$ cat src/rtl/bus_arbiter_pkg.sv
// Shared snoopy-bus command/ID encodings plus the types and helpers used by bus_arbiter.
`ifndef BUS_DEFINES_SVH
`define BUS_DEFINES_SVH
`define CMD_BUSRD       3'd0
`define CMD_BUSRDX      3'd1
`define CMD_BUSUPGR     3'd2
`define CMD_FILL        3'd3
`define CMD_FLUSH       3'd4
`define BUSID_L2_0      2'd0
`define BUSID_L2_1      2'd1
`define BUSID_L2_2      2'd2
`define BUSID_MEM       2'd3
`define BUS_SLOT_CYCLES 8
`endif

package bus_arbiter_pkg;
    localparam int CMD_W  = 3;
    localparam int TAG_W  = 5;
    localparam int ADDR_W = 26;
    localparam int DATA_W = 64;
    localparam logic [2:0] LAST_CYCLE = 3'(`BUS_SLOT_CYCLES - 1);

    typedef enum logic [CMD_W-1:0] {
        CMD_BUSRD   = `CMD_BUSRD,
        CMD_BUSRDX  = `CMD_BUSRDX,
        CMD_BUSUPGR = `CMD_BUSUPGR,
        CMD_FILL    = `CMD_FILL,
        CMD_FLUSH   = `CMD_FLUSH
    } cmd_e;

    typedef struct packed {
        logic [CMD_W-1:0]  cmd;
        logic [TAG_W-1:0]  tag;
        logic [ADDR_W-1:0] addr;
    } slot_t;

    // Fill/Flush are responses; they win over new requests so that responses always drain.
    function automatic logic is_response(input logic [CMD_W-1:0] cmd);
        return (cmd == `CMD_FILL) || (cmd == `CMD_FLUSH);
    endfunction
endpackage

$ cat src/rtl/bus_arbiter_rr_pick.sv
// Round-robin picker: first set request at or after ptr, wrapping N-1 -> 0.
module rr_pick #(
    parameter int N = 4,
    localparam int PW = (N > 1) ? $clog2(N) : 1
) (
    input  logic [N-1:0]  req,
    input  logic [PW-1:0] ptr,
    output logic [N-1:0]  gnt,
    output logic          valid
);
    localparam int SW = PW + 1;

    logic [SW-1:0] sum;
    logic [PW-1:0] idx;

    always_comb begin
        // NOTE: every always_comb output gets a default first, so no path can infer a latch.
        gnt   = '0;
        valid = 1'b0;
        sum   = '0;
        idx   = '0;
        for (int k = 0; k < N; k++) begin
            sum = {1'b0, ptr} + SW'(k);
            if (sum >= SW'(N))
                sum = sum - SW'(N);
            idx = sum[PW-1:0];
            if (!valid && req[idx]) begin
                gnt[idx] = 1'b1;
                valid    = 1'b1;
            end
        end
    end
endmodule

$ cat src/rtl/bus_arbiter.sv
// Slotted snoopy-bus arbiter: one owner per 8-cycle slot, response-class priority, merged snoop result.
module bus_arbiter
    import bus_arbiter_pkg::*;
#(
    parameter int NREQ = 4
) (
    input  logic                     clk,
    input  logic                     rst,
    input  logic [NREQ-1:0]          req_valid,
    input  logic [CMD_W*NREQ-1:0]    req_cmd,
    input  logic [TAG_W*NREQ-1:0]    req_tag,
    input  logic [ADDR_W*NREQ-1:0]   req_addr,
    input  logic [DATA_W*NREQ-1:0]   req_data,
    output logic [NREQ-1:0]          req_gnt,
    input  logic [NREQ-1:0]          snoop_hit,
    input  logic [NREQ-1:0]          snoop_nack,
    output logic                     bus_valid,
    output logic [CMD_W-1:0]         bus_cmd,
    output logic [TAG_W-1:0]         bus_tag,
    output logic [ADDR_W-1:0]        bus_addr,
    output logic [DATA_W-1:0]        bus_data,
    output logic [2:0]               bus_cycle,
    output logic [NREQ-1:0]          resp_valid,
    output logic                     resp_hit,
    output logic                     resp_nack
);
    localparam int PW = (NREQ > 1) ? $clog2(NREQ) : 1;

    logic            owner_valid;
    logic [PW-1:0]   owner;
    logic [PW-1:0]   ptr;
    slot_t           slot;
    logic            acc_hit, acc_nack;

    logic [NREQ-1:0] owner_oh, eligible, high;
    logic [NREQ-1:0] high_gnt, all_gnt, win_oh;
    logic            high_valid, all_valid, win_valid;
    logic [PW-1:0]   win_idx, next_ptr;
    slot_t           win_slot;
    logic            hit_now, nack_now;

    always_comb begin
        owner_oh = '0;
        bus_data = '0;
        for (int i = 0; i < NREQ; i++) begin
            if (owner_valid && owner == PW'(i)) begin
                owner_oh[i] = 1'b1;
                bus_data    = req_data[i*DATA_W +: DATA_W];
            end
        end
    end

    // The current owner sits out the next slot: its nack is only known after this edge.
    assign eligible = req_valid & ~owner_oh;

    always_comb begin
        high = '0;
        for (int i = 0; i < NREQ; i++)
            high[i] = eligible[i] && is_response(req_cmd[i*CMD_W +: CMD_W]);
    end

    rr_pick #(.N(NREQ)) u_pick_high (.req(high),     .ptr(ptr), .gnt(high_gnt), .valid(high_valid));
    rr_pick #(.N(NREQ)) u_pick_all  (.req(eligible), .ptr(ptr), .gnt(all_gnt),  .valid(all_valid));

    assign win_oh    = high_valid ? high_gnt : all_gnt;
    assign win_valid = high_valid | all_valid;

    always_comb begin
        win_idx  = '0;
        win_slot = '0;
        for (int i = 0; i < NREQ; i++) begin
            if (win_oh[i]) begin
                win_idx  = PW'(i);
                win_slot = '{cmd:  req_cmd[i*CMD_W +: CMD_W],
                             tag:  req_tag[i*TAG_W +: TAG_W],
                             addr: req_addr[i*ADDR_W +: ADDR_W]};
            end
        end
    end

    assign next_ptr = (win_idx == PW'(NREQ - 1)) ? '0 : win_idx + PW'(1);

    // Idle slots must not collect snoop results, since ~owner_oh is all ones there.
    assign hit_now  = owner_valid && |(snoop_hit  & ~owner_oh);
    assign nack_now = owner_valid && |(snoop_nack & ~owner_oh);

    assign req_gnt   = (bus_cycle == LAST_CYCLE) ? win_oh : '0;
    assign bus_valid = owner_valid;
    assign bus_cmd   = slot.cmd;
    assign bus_tag   = slot.tag;
    assign bus_addr  = slot.addr;

    always_ff @(posedge clk or posedge rst) begin
        if (rst) begin
            bus_cycle   <= '0;
            owner_valid <= 1'b0;
            owner       <= '0;
            ptr         <= '0;
            slot        <= '0;
            acc_hit     <= 1'b0;
            acc_nack    <= 1'b0;
            resp_valid  <= '0;
            resp_hit    <= 1'b0;
            resp_nack   <= 1'b0;
        end else begin
            // NOTE: sequential state uses non-blocking assignments so every register samples pre-edge values.
            bus_cycle  <= bus_cycle + 3'd1;
            resp_valid <= '0;
            resp_hit   <= 1'b0;
            resp_nack  <= 1'b0;
            if (bus_cycle == LAST_CYCLE) begin
                resp_valid  <= owner_oh;
                resp_hit    <= acc_hit | hit_now;
                resp_nack   <= acc_nack | nack_now;
                acc_hit     <= 1'b0;
                acc_nack    <= 1'b0;
                owner_valid <= win_valid;
                owner       <= win_idx;
                slot        <= win_slot;
                if (win_valid)
                    ptr <= next_ptr;
            end else begin
                acc_hit  <= acc_hit | hit_now;
                acc_nack <= acc_nack | nack_now;
            end
        end
    end
endmodule

$ cat config.mk
export PLATFORM = asap7
export DESIGN_NAME = bus_arbiter
export DESIGN_NICKNAME = d
export VERILOG_FILES = /design/src/rtl/bus_arbiter_pkg.sv /design/src/rtl/bus_arbiter_rr_pick.sv /design/src/rtl/bus_arbiter.sv
export SDC_FILE = /design/constraint.sdc
export NUM_CORES = 1
export LEC_CHECK = 0
export BUFFER_PORTS_ARGS = -buffer_cell BUFx2_ASAP7_75t_R
export CORE_AREA = 1 1 16.6 16.8
export CORNER = WC
export CTS_BUF_LIST = BUFx4_ASAP7_75t_R BUFx8_ASAP7_75t_R
export DETAILED_ROUTE_END_ITERATION = 16
export DIE_AREA = 0 0 17.6 17.8
export GPL_TIMING_DRIVEN = 0
export PLACE_DENSITY = 0.69
export SLEW_MARGIN = 30
export SYNTH_ARGS = -nofsm -noshare
export SYNTH_HDL_FRONTEND = slang
export SYNTH_SLANG_ARGS = --single-unit
export TNS_END_PERCENT = 1
$ cat constraint.sdc
# times in ps, capacitances in fF
create_clock -name clk -period 720 [get_ports clk]
set_clock_uncertainty 20 [all_clocks]
set_input_delay 72 -clock clk [delete_from_list [all_inputs] [get_ports clk]]
set_output_delay 72 -clock clk [all_outputs]
set_load 1 [all_outputs]
==> impl_metrics.csv, run 1 <==
group,metric,value,unit
run_status,status,"completed",
timing,rsz0062_at_grt,"yes",
timing,post-route-period-util,98.8,%
synth,synth-adder-area-share,0,%
place,dp_cells,1275,
floorplan,start_util,32.6,%
floorplan,ios,518,
place,gp_congestion,0.647,
cells_and_area,area_growth,59.0,%
route,final_antenna_net_count,0,
floorplan,dieArea,313,µm²
timing,max_freq,1410,MHz
global_routing,grt_pass1_wl,5400,µm
cts,insertion_delay,88,ps
timing,finalSetupViolCount,0,
critical_path,arrival,619,ps
cts,clock_sinks,50,
place,hpwl,3250,µm
cells_and_area,fillCellCount,1334,
timing,tightest_slew,96.6,ps
job,max-cap-violations,0,
route,post-route-drc-count,0,
place,port-buffer-count,517,
timing,slew_headroom,69.8,%
synth,ys_top_cells_by_area,"DFFASRHQNx1, AO221x1, OA31x2, AO22x1, OA21x2",
synth,synthCells,591,
cts,cts_tree,"built",
cts,clockBufferDepth,2,
global_routing,grtUsageTotal,14.0,%
route,num_vias,9780,
timing,maxSlewViolCount,0,
critical_path,worstSetupStartpointType,"flop",
timing,finalHoldViolCount,0,
synth,synth_most_common_cell,"AO221x1",
route,detail_route.wl_per_cell,2.91,µm
critical_path,critPathCaptureType,"primary output",
worst_hold_path,hold_path_class,"in -> reg",
cts,cts.reportedPaths.clkPinSlew,49,ps
worst_hold_path,holdPathStages,3,
synth,synth_common_cells,"AO221x1, INVx1, BUFx2",
critical_path,required,628,ps
synth,synth-xor-area-share,0.202,%
route,finalWirelength,3810,µm
global_routing,grt_start_max_net_pins,20,
synth,synth_comb_area_leader,"compound AO/OA/AOI/OAI gates",
cells_and_area,final_nets,1597,
synth,synth-compound-area-share,54.1,%
route,drtPass1Iterations,4,
route,drt_iter0_drc,313,
synth,async_flop_share,100,%
floorplan,die_x,17.6,µm
floorplan,dieHeight,17.8,µm
pwr,vdd_drop_max,1.89,mV
synth,synth_top_area_cell,"DFFASRHQNx1",
cts,cts_made_buffers,5,
synth,synth_top_area_share,23.8,%
pwr,power.total,711,µW
synth,ys_ff_latch,50,
cells_and_area,stdcell_count,1308,
timing,fin_crit,711,ps
cells_and_area,fin_util,51.9,%
cts,clockRootBuffer,"BUFx4",
critical_path,crit_fanout,5,
synth,ys_warn_count,1,
pwr,p_leak,1390,nW
cts,cts_max_level,2,
route,viasPerCell,7.48,
global_routing,gr-total-overflow,0,
critical_path,path_class,"reg -> out",
synth,ys_seq_area_share,23.8,%
critical_path,r2r_cells,12,
global_routing,grt_pass1_vias,9415,
cells_and_area,diodes,0,
synth,synth_cell_type_count,39,
synth,yosys.area_share.simple,11.5,%
cells_and_area,post_route_cells_drive_above_1_share,63.6,%
synth,synthFlopType,"DFFASRHQNx1",
synth,synth.cell_area,79.5,µm²
pwr,p_per_area,5630,nW/µm²
floorplan,num_rows,58,
synth,avgSynthCellArea,0.135,µm²
floorplan,core_area,244,µm²
-- layer usage --
layer	global-route usage, %	vias up	wire [µm]
M7	0	-	0
M6	0	2	0
M5	8.11	2	380
M4	9.31	330	730
M3	23.8	1089	1500
M2	28.9	4883	1200
M1	-	3474	-
-- stage by stage --
stage                     instance area (µm²)  setup WS, ps  setup TNS (ps)  hold slack (ps)
after floorplan                          81.6           106               0             64.5
after global placement                    123          24.0               0             71.3
after detailed placement                  123          20.2               0             70.7
after CTS                                 126          2.36               0             12.5
after global routing                      126         -3.11           -7.67             8.65
final                                     126          8.96               0             12.7
-- registers in the layout, summed over array words and instances (netlist names), 2 cells and up --
name        cells
bus_tag         5
bus_cycle       3
bus_addr       26
ptr             2
resp_valid      4
owner           2
bus_cmd         3
-- layout make-up --
cell class / count / area [µm²] / area share (%)
plain buffers: 62 / 5.39 / 4.27
clock buffers: 5 / 0.510 / 0.404
clock inverters: 3 / 0.248 / 0.196
inverters: 62 / 2.77 / 2.19
multi-input cells: 415 / 52.5 / 41.5
flip-flops and latches: 50 / 19.0 / 15.0
well taps: 116 / 3.38 / 2.68
tie cells: 50 / 2.19 / 1.73
repair buffers: 545 / 40.4 / 32.0
-- power by group --
part           switching, mW  internal, mW
sequential            0.0172        0.0952
combinational          0.263         0.300
clock                 0.0229        0.0115
-- repair_timing --
action                     4_1_cts  5_1_grt
setup endpoints to repair        4        4
setup buffers                   21        3
hold endpoints to repair        13        0
pin swaps                        8        1
hold buffers                     2        0
gates resized for setup         18        4
-- layout by cell type (no fill, tap or decap), drive strengths merged --
cell,synthesis,layout
AO22,77,77
AO211,3,3
AND4,5,5
NAND3,4,4
OR4,2,2
DFFASRHQN,50,50
XOR2,1,1
NAND2,42,42
AOI211,3,3
AND3,6,6
AO221,72,72
AO33,1,1
AO32,29,29
OR3,10,10
AND2,17,17
OA21,43,43
BUF,63,612
AO21,45,45
INV,62,65
NOR2,10,10
AOI21,3,3
OA31,34,34
OR2,1,1
AO31,3,3
OAI21,2,2
TIEHI,1,50
OA211,2,2
-- final timing paths --
kind / endpoint / slack, ps / from
worst max-delay path: req_gnt[3] / 9 / owner[1]$_DFFE_PP0P_
worst min-delay path: bus_addr[23]$_DFFE_PP0P_ / 13 / req_addr[75]
worst max register to register: bus_addr[6]$_DFFE_PP0P_ / 37 / owner[0]$_DFFE_PP0P_
worst min register to register: bus_cycle[0]$_DFF_PP0_ / 70 / bus_cycle[0]$_DFF_PP0_
max in group asynchronous: bus_cycle[2]$_DFF_PP0_ / 528 / rst
min in group asynchronous: bus_addr[23]$_DFFE_PP0P_ / 21 / rst
-- cell families (layout without fill, tap and decap cells) --
group,after synthesis,in the layout
xor+xnor,1,1
simple gates,97,97
compound gates,317,317
flops,50,50
buf+inv,125,677
other cells,1,50
-- worst max-delay path, cell delays in order (launching register included) --
cell and delay, ps:
DFFASRHQNx1 111, BUFx6f 40, BUFx4f 29, AND2x2 29, AO221x1 42, OA211x2 49, AO211x2 43, AND3x4 46
AO221x1 51, BUFx6f 32, AND2x4 29, BUFx2 30
(Power assumes the default switching activity.)
==> inputs of run 2 (changes only) <==
--- a/config.mk
+++ b/config.mk
@@ -8,7 +8,7 @@
 export BUFFER_PORTS_ARGS = -buffer_cell BUFx2_ASAP7_75t_R
 export CORE_AREA = 1 1 16.6 16.8
 export CORNER = WC
-export CTS_BUF_LIST = BUFx4_ASAP7_75t_R BUFx8_ASAP7_75t_R
+export CTS_BUF_LIST = BUFx8_ASAP7_75t_R
 export DETAILED_ROUTE_END_ITERATION = 16
 export DIE_AREA = 0 0 17.6 17.8
 export GPL_TIMING_DRIVEN = 0
==> impl_metrics.csv, run 2 (synthesis gave the netlist of run 1 again) <==
group,metric,value,unit
cells_and_area,ff_latch_area,19.0,µm²
route,drt_iter0_drc,302,
timing,finalHoldViolCount,0,
floorplan,num_rows,58,
place,hpwl,3250,µm
timing,timing.hold.ws,19.0,ps
run_status,violations,"negative setup slack",
floorplan,dieArea,313,µm²
critical_path,cpMaxStageDelayCell,"DFFASRHQNx1",
cells_and_area,fin_util,51.5,%
cells_and_area,multi_input_area,52.4,µm²
timing,finalSetupViolCount,1,
floorplan,core_area,244,µm²
route,post-route-drc-count,0,
critical_path,cpPeakStageDelay,105,ps
critical_path,crit_chain,"BUFx6f > BUFx3 > AO21x2 > AO21x1 > AND4x2 > OA211x2 > OR3x2 > BUFx6f > AND2x2 > BUFx2",
pwr,power.total,711,µW
timing,fin_crit,723,ps
timing,maxSlewViolCount,0,
floorplan,ios,518,
critical_path,critPathCaptureType,"primary output",
route,drtPass1Iterations,4,
critical_path,r2r-end,"bus_addr[5]$_DFFE_PP0P_",
cells_and_area,post_route_cells_drive_above_1_share,63.0,%
run_status,status,"complete, but fails checks",
critical_path,cp_top_family,"compound AO/OA/AOI/OAI gates",
critical_path,crit_path_frequent_cell,"BUFx6f",
place,gp_congestion,0.647,
cts,clockBufferDepth,2,
cts,cts_tree,"built",
global_routing,gr-total-overflow,0,
critical_path,rrSetupSlack,25,ps
critical_path,path_class,"reg -> out",
cells_and_area,most-common-layout-cells,"BUFx2, AO221x1, INVx1",
cts,cts.reportedPaths.clkPinSlew,30,ps
route,final_antenna_net_count,0,
place,port-buffer-count,517,
cts,clockRootBuffer,"BUFx8",
cells_and_area,area_growth,57.7,%
route,finalWirelength,3790,µm
floorplan,start_util,32.6,%
pwr,vdd_drop_max,1.89,mV
worst_hold_path,hold_path_class,"in -> async",
critical_path,crit_fanout,10,
critical_path,startpoint,"owner[1]$_DFFE_PP0P_",
timing,rsz0062_at_grt,"yes",
cells_and_area,final_nets,1582,
critical_path,worstSetupStartpointType,"flop",
critical_path,crit_buf_inv,4,
critical_path,arrival,631,ps
cts,clock_sinks,50,
pwr,p_leak,1370,nW
cells_and_area,fillCellCount,1331,
global_routing,grt_start_max_net_pins,20,
timing,tightest_slew,99.0,ps
cts,cts_max_level,2,
route,num_vias,9727,
critical_path,r2r_cells,13,
global_routing,grt_pass1_vias,9322,
cells_and_area,largest_reg_flops,26,
cts,insertion_delay,71,ps
cts,cts_made_buffers,5,
timing,finalWorstSetupSlack,-3.26,ps
route,detail_route.wl_per_cell,2.93,µm
global_routing,grtUsageTotal,13.9,%
timing,slew_headroom,69.1,%
timing,post-route-period-util,100,%
job,max-cap-violations,0,
global_routing,grt_pass1_wl,5360,µm
cells_and_area,final_common_cell,"BUFx2",
floorplan,die_x,17.6,µm
floorplan,dieHeight,17.8,µm
route,viasPerCell,7.52,
critical_path,required,628,ps
critical_path,worst_r2r_startpoint,"owner[1]$_DFFE_PP0P_",
cells_and_area,diodes,0,
timing,max_freq,1380,MHz
pwr,p_per_area,5670,nW/µm²
==> run 2: changes by cell type in the layout (fill, tap and decap cells not counted), sizes merged <==
cell	delta
BUF	-15
==> run 2: final cells by class <==
cell class,count,area share (%)
plain buffers,62,4.38
flip-flops and latches,50,15.1
inverters,62,2.21
well taps,116,2.70
tie cells,50,1.74
clock inverters,3,0.198
clock buffers,5,0.698
multi-input cells,415,41.8
repair buffers,530,31.2
==> run 2: routing by layer <==
| metal | track usage (%) | vias up | wire length, µm |
|---|---|---|---|
| M3 | 23.7 | 1083 | 1500 |
| M2 | 28.9 | 4877 | 1190 |
| M1 | - | 3444 | - |
| M6 | 0 | 2 | 0 |
| M7 | 0 | - | 0 |
| M5 | 7.68 | 2 | 369 |
| M4 | 9.33 | 319 | 725 |
==> run 2: per-stage QoR <==
stage / instances / TNS (ps) / cell area [µm²] / worst slack [ps]
CTS: 1290 / -0.808 / 125 / -0.676
global route: 1293 / -31.8 / 125 / -18.6
finish: 1293 / -3.26 / 125 / -3.26
detailed placement: 1275 / 0 / 123 / 20.2
global placement: 1273 / 0 / 123 / 24.0
floorplan: 640 / 0 / 81.6 / 106
==> run 2: power breakdown <==
group	switching [mW]	internal [mW]
Combinational	0.259	0.293
Clock	0.0234	0.0201
Sequential	0.0181	0.0957
Total	0.300	0.409
==> run 2: worst reg2reg max path, delay by kind of cell (launching register included) <==
family	cells	stage delay (ps)
buf+inv	6	223
compound gates	5	195
simple gates	2	126
flops	1	105
==> run 2: how the worst max path moves through the flow <==
stage,to,depth (start not counted)
after floorplan,bus_addr[0]$_DFFE_PP0P_,11
after global placement,req_gnt[0],10
after detailed placement,req_gnt[0],10
after CTS,req_gnt[1],10
after global routing,req_gnt[0],10
final,req_gnt[0],10
==> run 2: what timing repair did <==
item,in CTS,in global routing
setup buffers,7,3
hold buffers,1,0
hold endpoints to repair,13,0
pin swaps,4,1
gates resized for setup,9,0
setup endpoints to repair,3,3
cloned,0,0
==> inputs of run 3 (changes only) <==
--- a/config.mk
+++ b/config.mk
@@ -6,13 +6,14 @@
 export NUM_CORES = 1
 export LEC_CHECK = 0
 export BUFFER_PORTS_ARGS = -buffer_cell BUFx2_ASAP7_75t_R
-export CORE_AREA = 1 1 16.6 16.8
+export CORE_AREA = 1 1 17 17.2
 export CORNER = WC
 export CTS_BUF_LIST = BUFx8_ASAP7_75t_R
+export CTS_CLUSTER_SIZE = 28
 export DETAILED_ROUTE_END_ITERATION = 16
-export DIE_AREA = 0 0 17.6 17.8
+export DIE_AREA = 0 0 18 18.2
 export GPL_TIMING_DRIVEN = 0
-export PLACE_DENSITY = 0.69
+export PLACE_DENSITY = 0.66
 export SLEW_MARGIN = 30
 export SYNTH_ARGS = -nofsm -noshare
 export SYNTH_HDL_FRONTEND = slang
==> impl_metrics.csv, run 3 (synthesis gave the netlist of run 1 again) <==
group,metric,value,unit
critical_path,arrival,623,ps
route,post-route-drc-count,0,
pwr,pwr-share-comb,77.8,%
cells_and_area,stdcell_count,1294,
floorplan,die_x,18,µm
cts,insertion_delay,71,ps
cells_and_area,area_growth,58.0,%
place,port-buffer-count,517,
cts,clock_sinks,50,
pwr,p_int,412,µW
cts,cts_max_level,2,
place,gp_congestion,0.666,
timing,fin_crit,715,ps
floorplan,dieHeight,18.2,µm
critical_path,worstSetupStartpointType,"flop",
timing,post-route-period-util,99.3,%
floorplan,num_rows,59,
cells_and_area,fin_util,49.5,%
cts,clockBufferDepth,2,
global_routing,grt_pass1_wl,5290,µm
pwr,p_leak,1370,nW
route,final_antenna_net_count,0,
pwr,vdd_drop_max,1.88,mV
global_routing,grt_start_max_net_pins,20,
floorplan,ios,518,
job,max-cap-violations,0,
cts,cts.reportedPaths.clkPinSlew,28,ps
place,place_ws,25.6,ps
timing,maxSlewViolCount,0,
pwr,p_clk_share,6.2,%
critical_path,worst_r2r_startpoint,"owner[0]$_DFFE_PP0P_",
timing,max_freq,1400,MHz
floorplan,core_area,254,µm²
route,viasPerCell,7.55,
pwr,power.total,711,µW
timing,rsz0062_at_grt,"yes",
floorplan,start_util,31.3,%
timing,tns,0,ps
cells_and_area,diodes,0,
place,dp_cells,1278,
route,drtPass1Iterations,5,
timing,finalSetupViolCount,0,
place,hpwl,3270,µm
critical_path,critPathCaptureType,"primary output",
global_routing,grtUsageTotal,13.2,%
route,m4_length,676,µm
timing,slew_headroom,71.0,%
cts,cts_tree,"built",
timing,tightest_slew,92.7,ps
route,finalWirelength,3800,µm
global_routing,grt_pass1_vias,9238,
cells_and_area,fin_area,126,µm²
cells_and_area,most-common-layout-cells,"BUFx2, AO221x1, INVx1",
cells_and_area,post_route_cells_drive_above_1_share,63.1,%
pwr,p_per_area,5660,nW/µm²
route,num_vias,9764,
cts,clockRootBuffer,"BUFx8",
global_routing,gr-total-overflow,0,
cells_and_area,largest_reg_flops,26,
place,placed_cell_area,123,µm²
timing,finalWorstSetupSlack,5.33,ps
cells_and_area,final_nets,1582,
run_status,status,"completed",
route,detail_route.wl_per_cell,2.93,µm
critical_path,path_class,"reg -> out",
critical_path,required,628,ps
pwr,p_sw_share,41.9,%
timing,finalHoldViolCount,0,
route,drt_iter0_drc,329,
worst_hold_path,hold_path_class,"in -> async",
pwr,p_switching,298,µW
timing,timing.hold.ws,16.3,ps
pwr,pwr-share-seq,16.0,%
critical_path,crit_fanout,10,
route,wl_m2,1240,µm
cells_and_area,final_common_cell,"BUFx2",
critical_path,startpoint,"owner[1]$_DFFE_PP0P_",
floorplan,dieArea,328,µm²
cts,cts_made_buffers,5,
route,dr_wl_m3,1460,µm
==> run 3: final timing paths <==
path	to	slack [ps]	depth (start not counted)
max in group asynchronous	bus_addr[16]$_DFFE_PP0P_	551	5
worst min register to register	bus_cycle[0]$_DFF_PP0_	71	0
worst max register to register	bus_addr[6]$_DFFE_PP0P_	25	12
min in group clk	bus_addr[11]$_DFFE_PP0P_	38	3
worst min-delay path	bus_tag[0]$_DFFE_PP0P_	16	3
worst max-delay path	req_gnt[0]	5	10
==> run 3: final cells by class <==
type | instances | area [µm²]
tie | 50 | 2.19
inverter | 62 | 2.77
tap | 118 | 3.44
multi-input combinational | 415 | 52.4
sequential | 50 | 19.0
clock inverter | 1 | 0.0729
buffer | 62 | 5.57
fill | 1458 | 128
timing repair buffer | 530 | 39.1
clock buffer | 6 | 1.05
==> run 3: repair_timing <==
item,in CTS,in global routing
resized for setup,9,3
hold buffers,1,0
setup buffers,6,3
endpoints found under the hold margin,7,0
pin swaps,4,2
endpoints found under the setup margin,3,3
==> run 3: layer usage <==
layer	vias to the layer above	share of wire, %	GRT usage (%)
M6	2	0.026	0
M4	336	18	8.51
M1	3443	-	-
M2	4873	33	27.7
M3	1104	39	22.2
M5	6	11	7.54
M7	-	0	0
==> run 3: critical path, cell delays in order, from the launching register on <==
cell and delay, ps:
DFFASRHQNx1 100, BUFx6f 38, BUFx6f 31, AO21x2 50
AO21x2 51, AND4x2 39, OA211x2 58, OR3x2 71
BUFx6f 43, AND2x2 32, BUFx2 32
==> run 3: power groups by stage <==
stage	logic [mW]	registers, mW	clock network, mW
after floorplan	0.355	0.113	0
after global placement	0.541	0.115	0
after detailed placement	0.542	0.115	0
after CTS	0.549	0.114	0.0450
after global routing	0.577	0.115	0.0468
final	0.553	0.114	0.0443
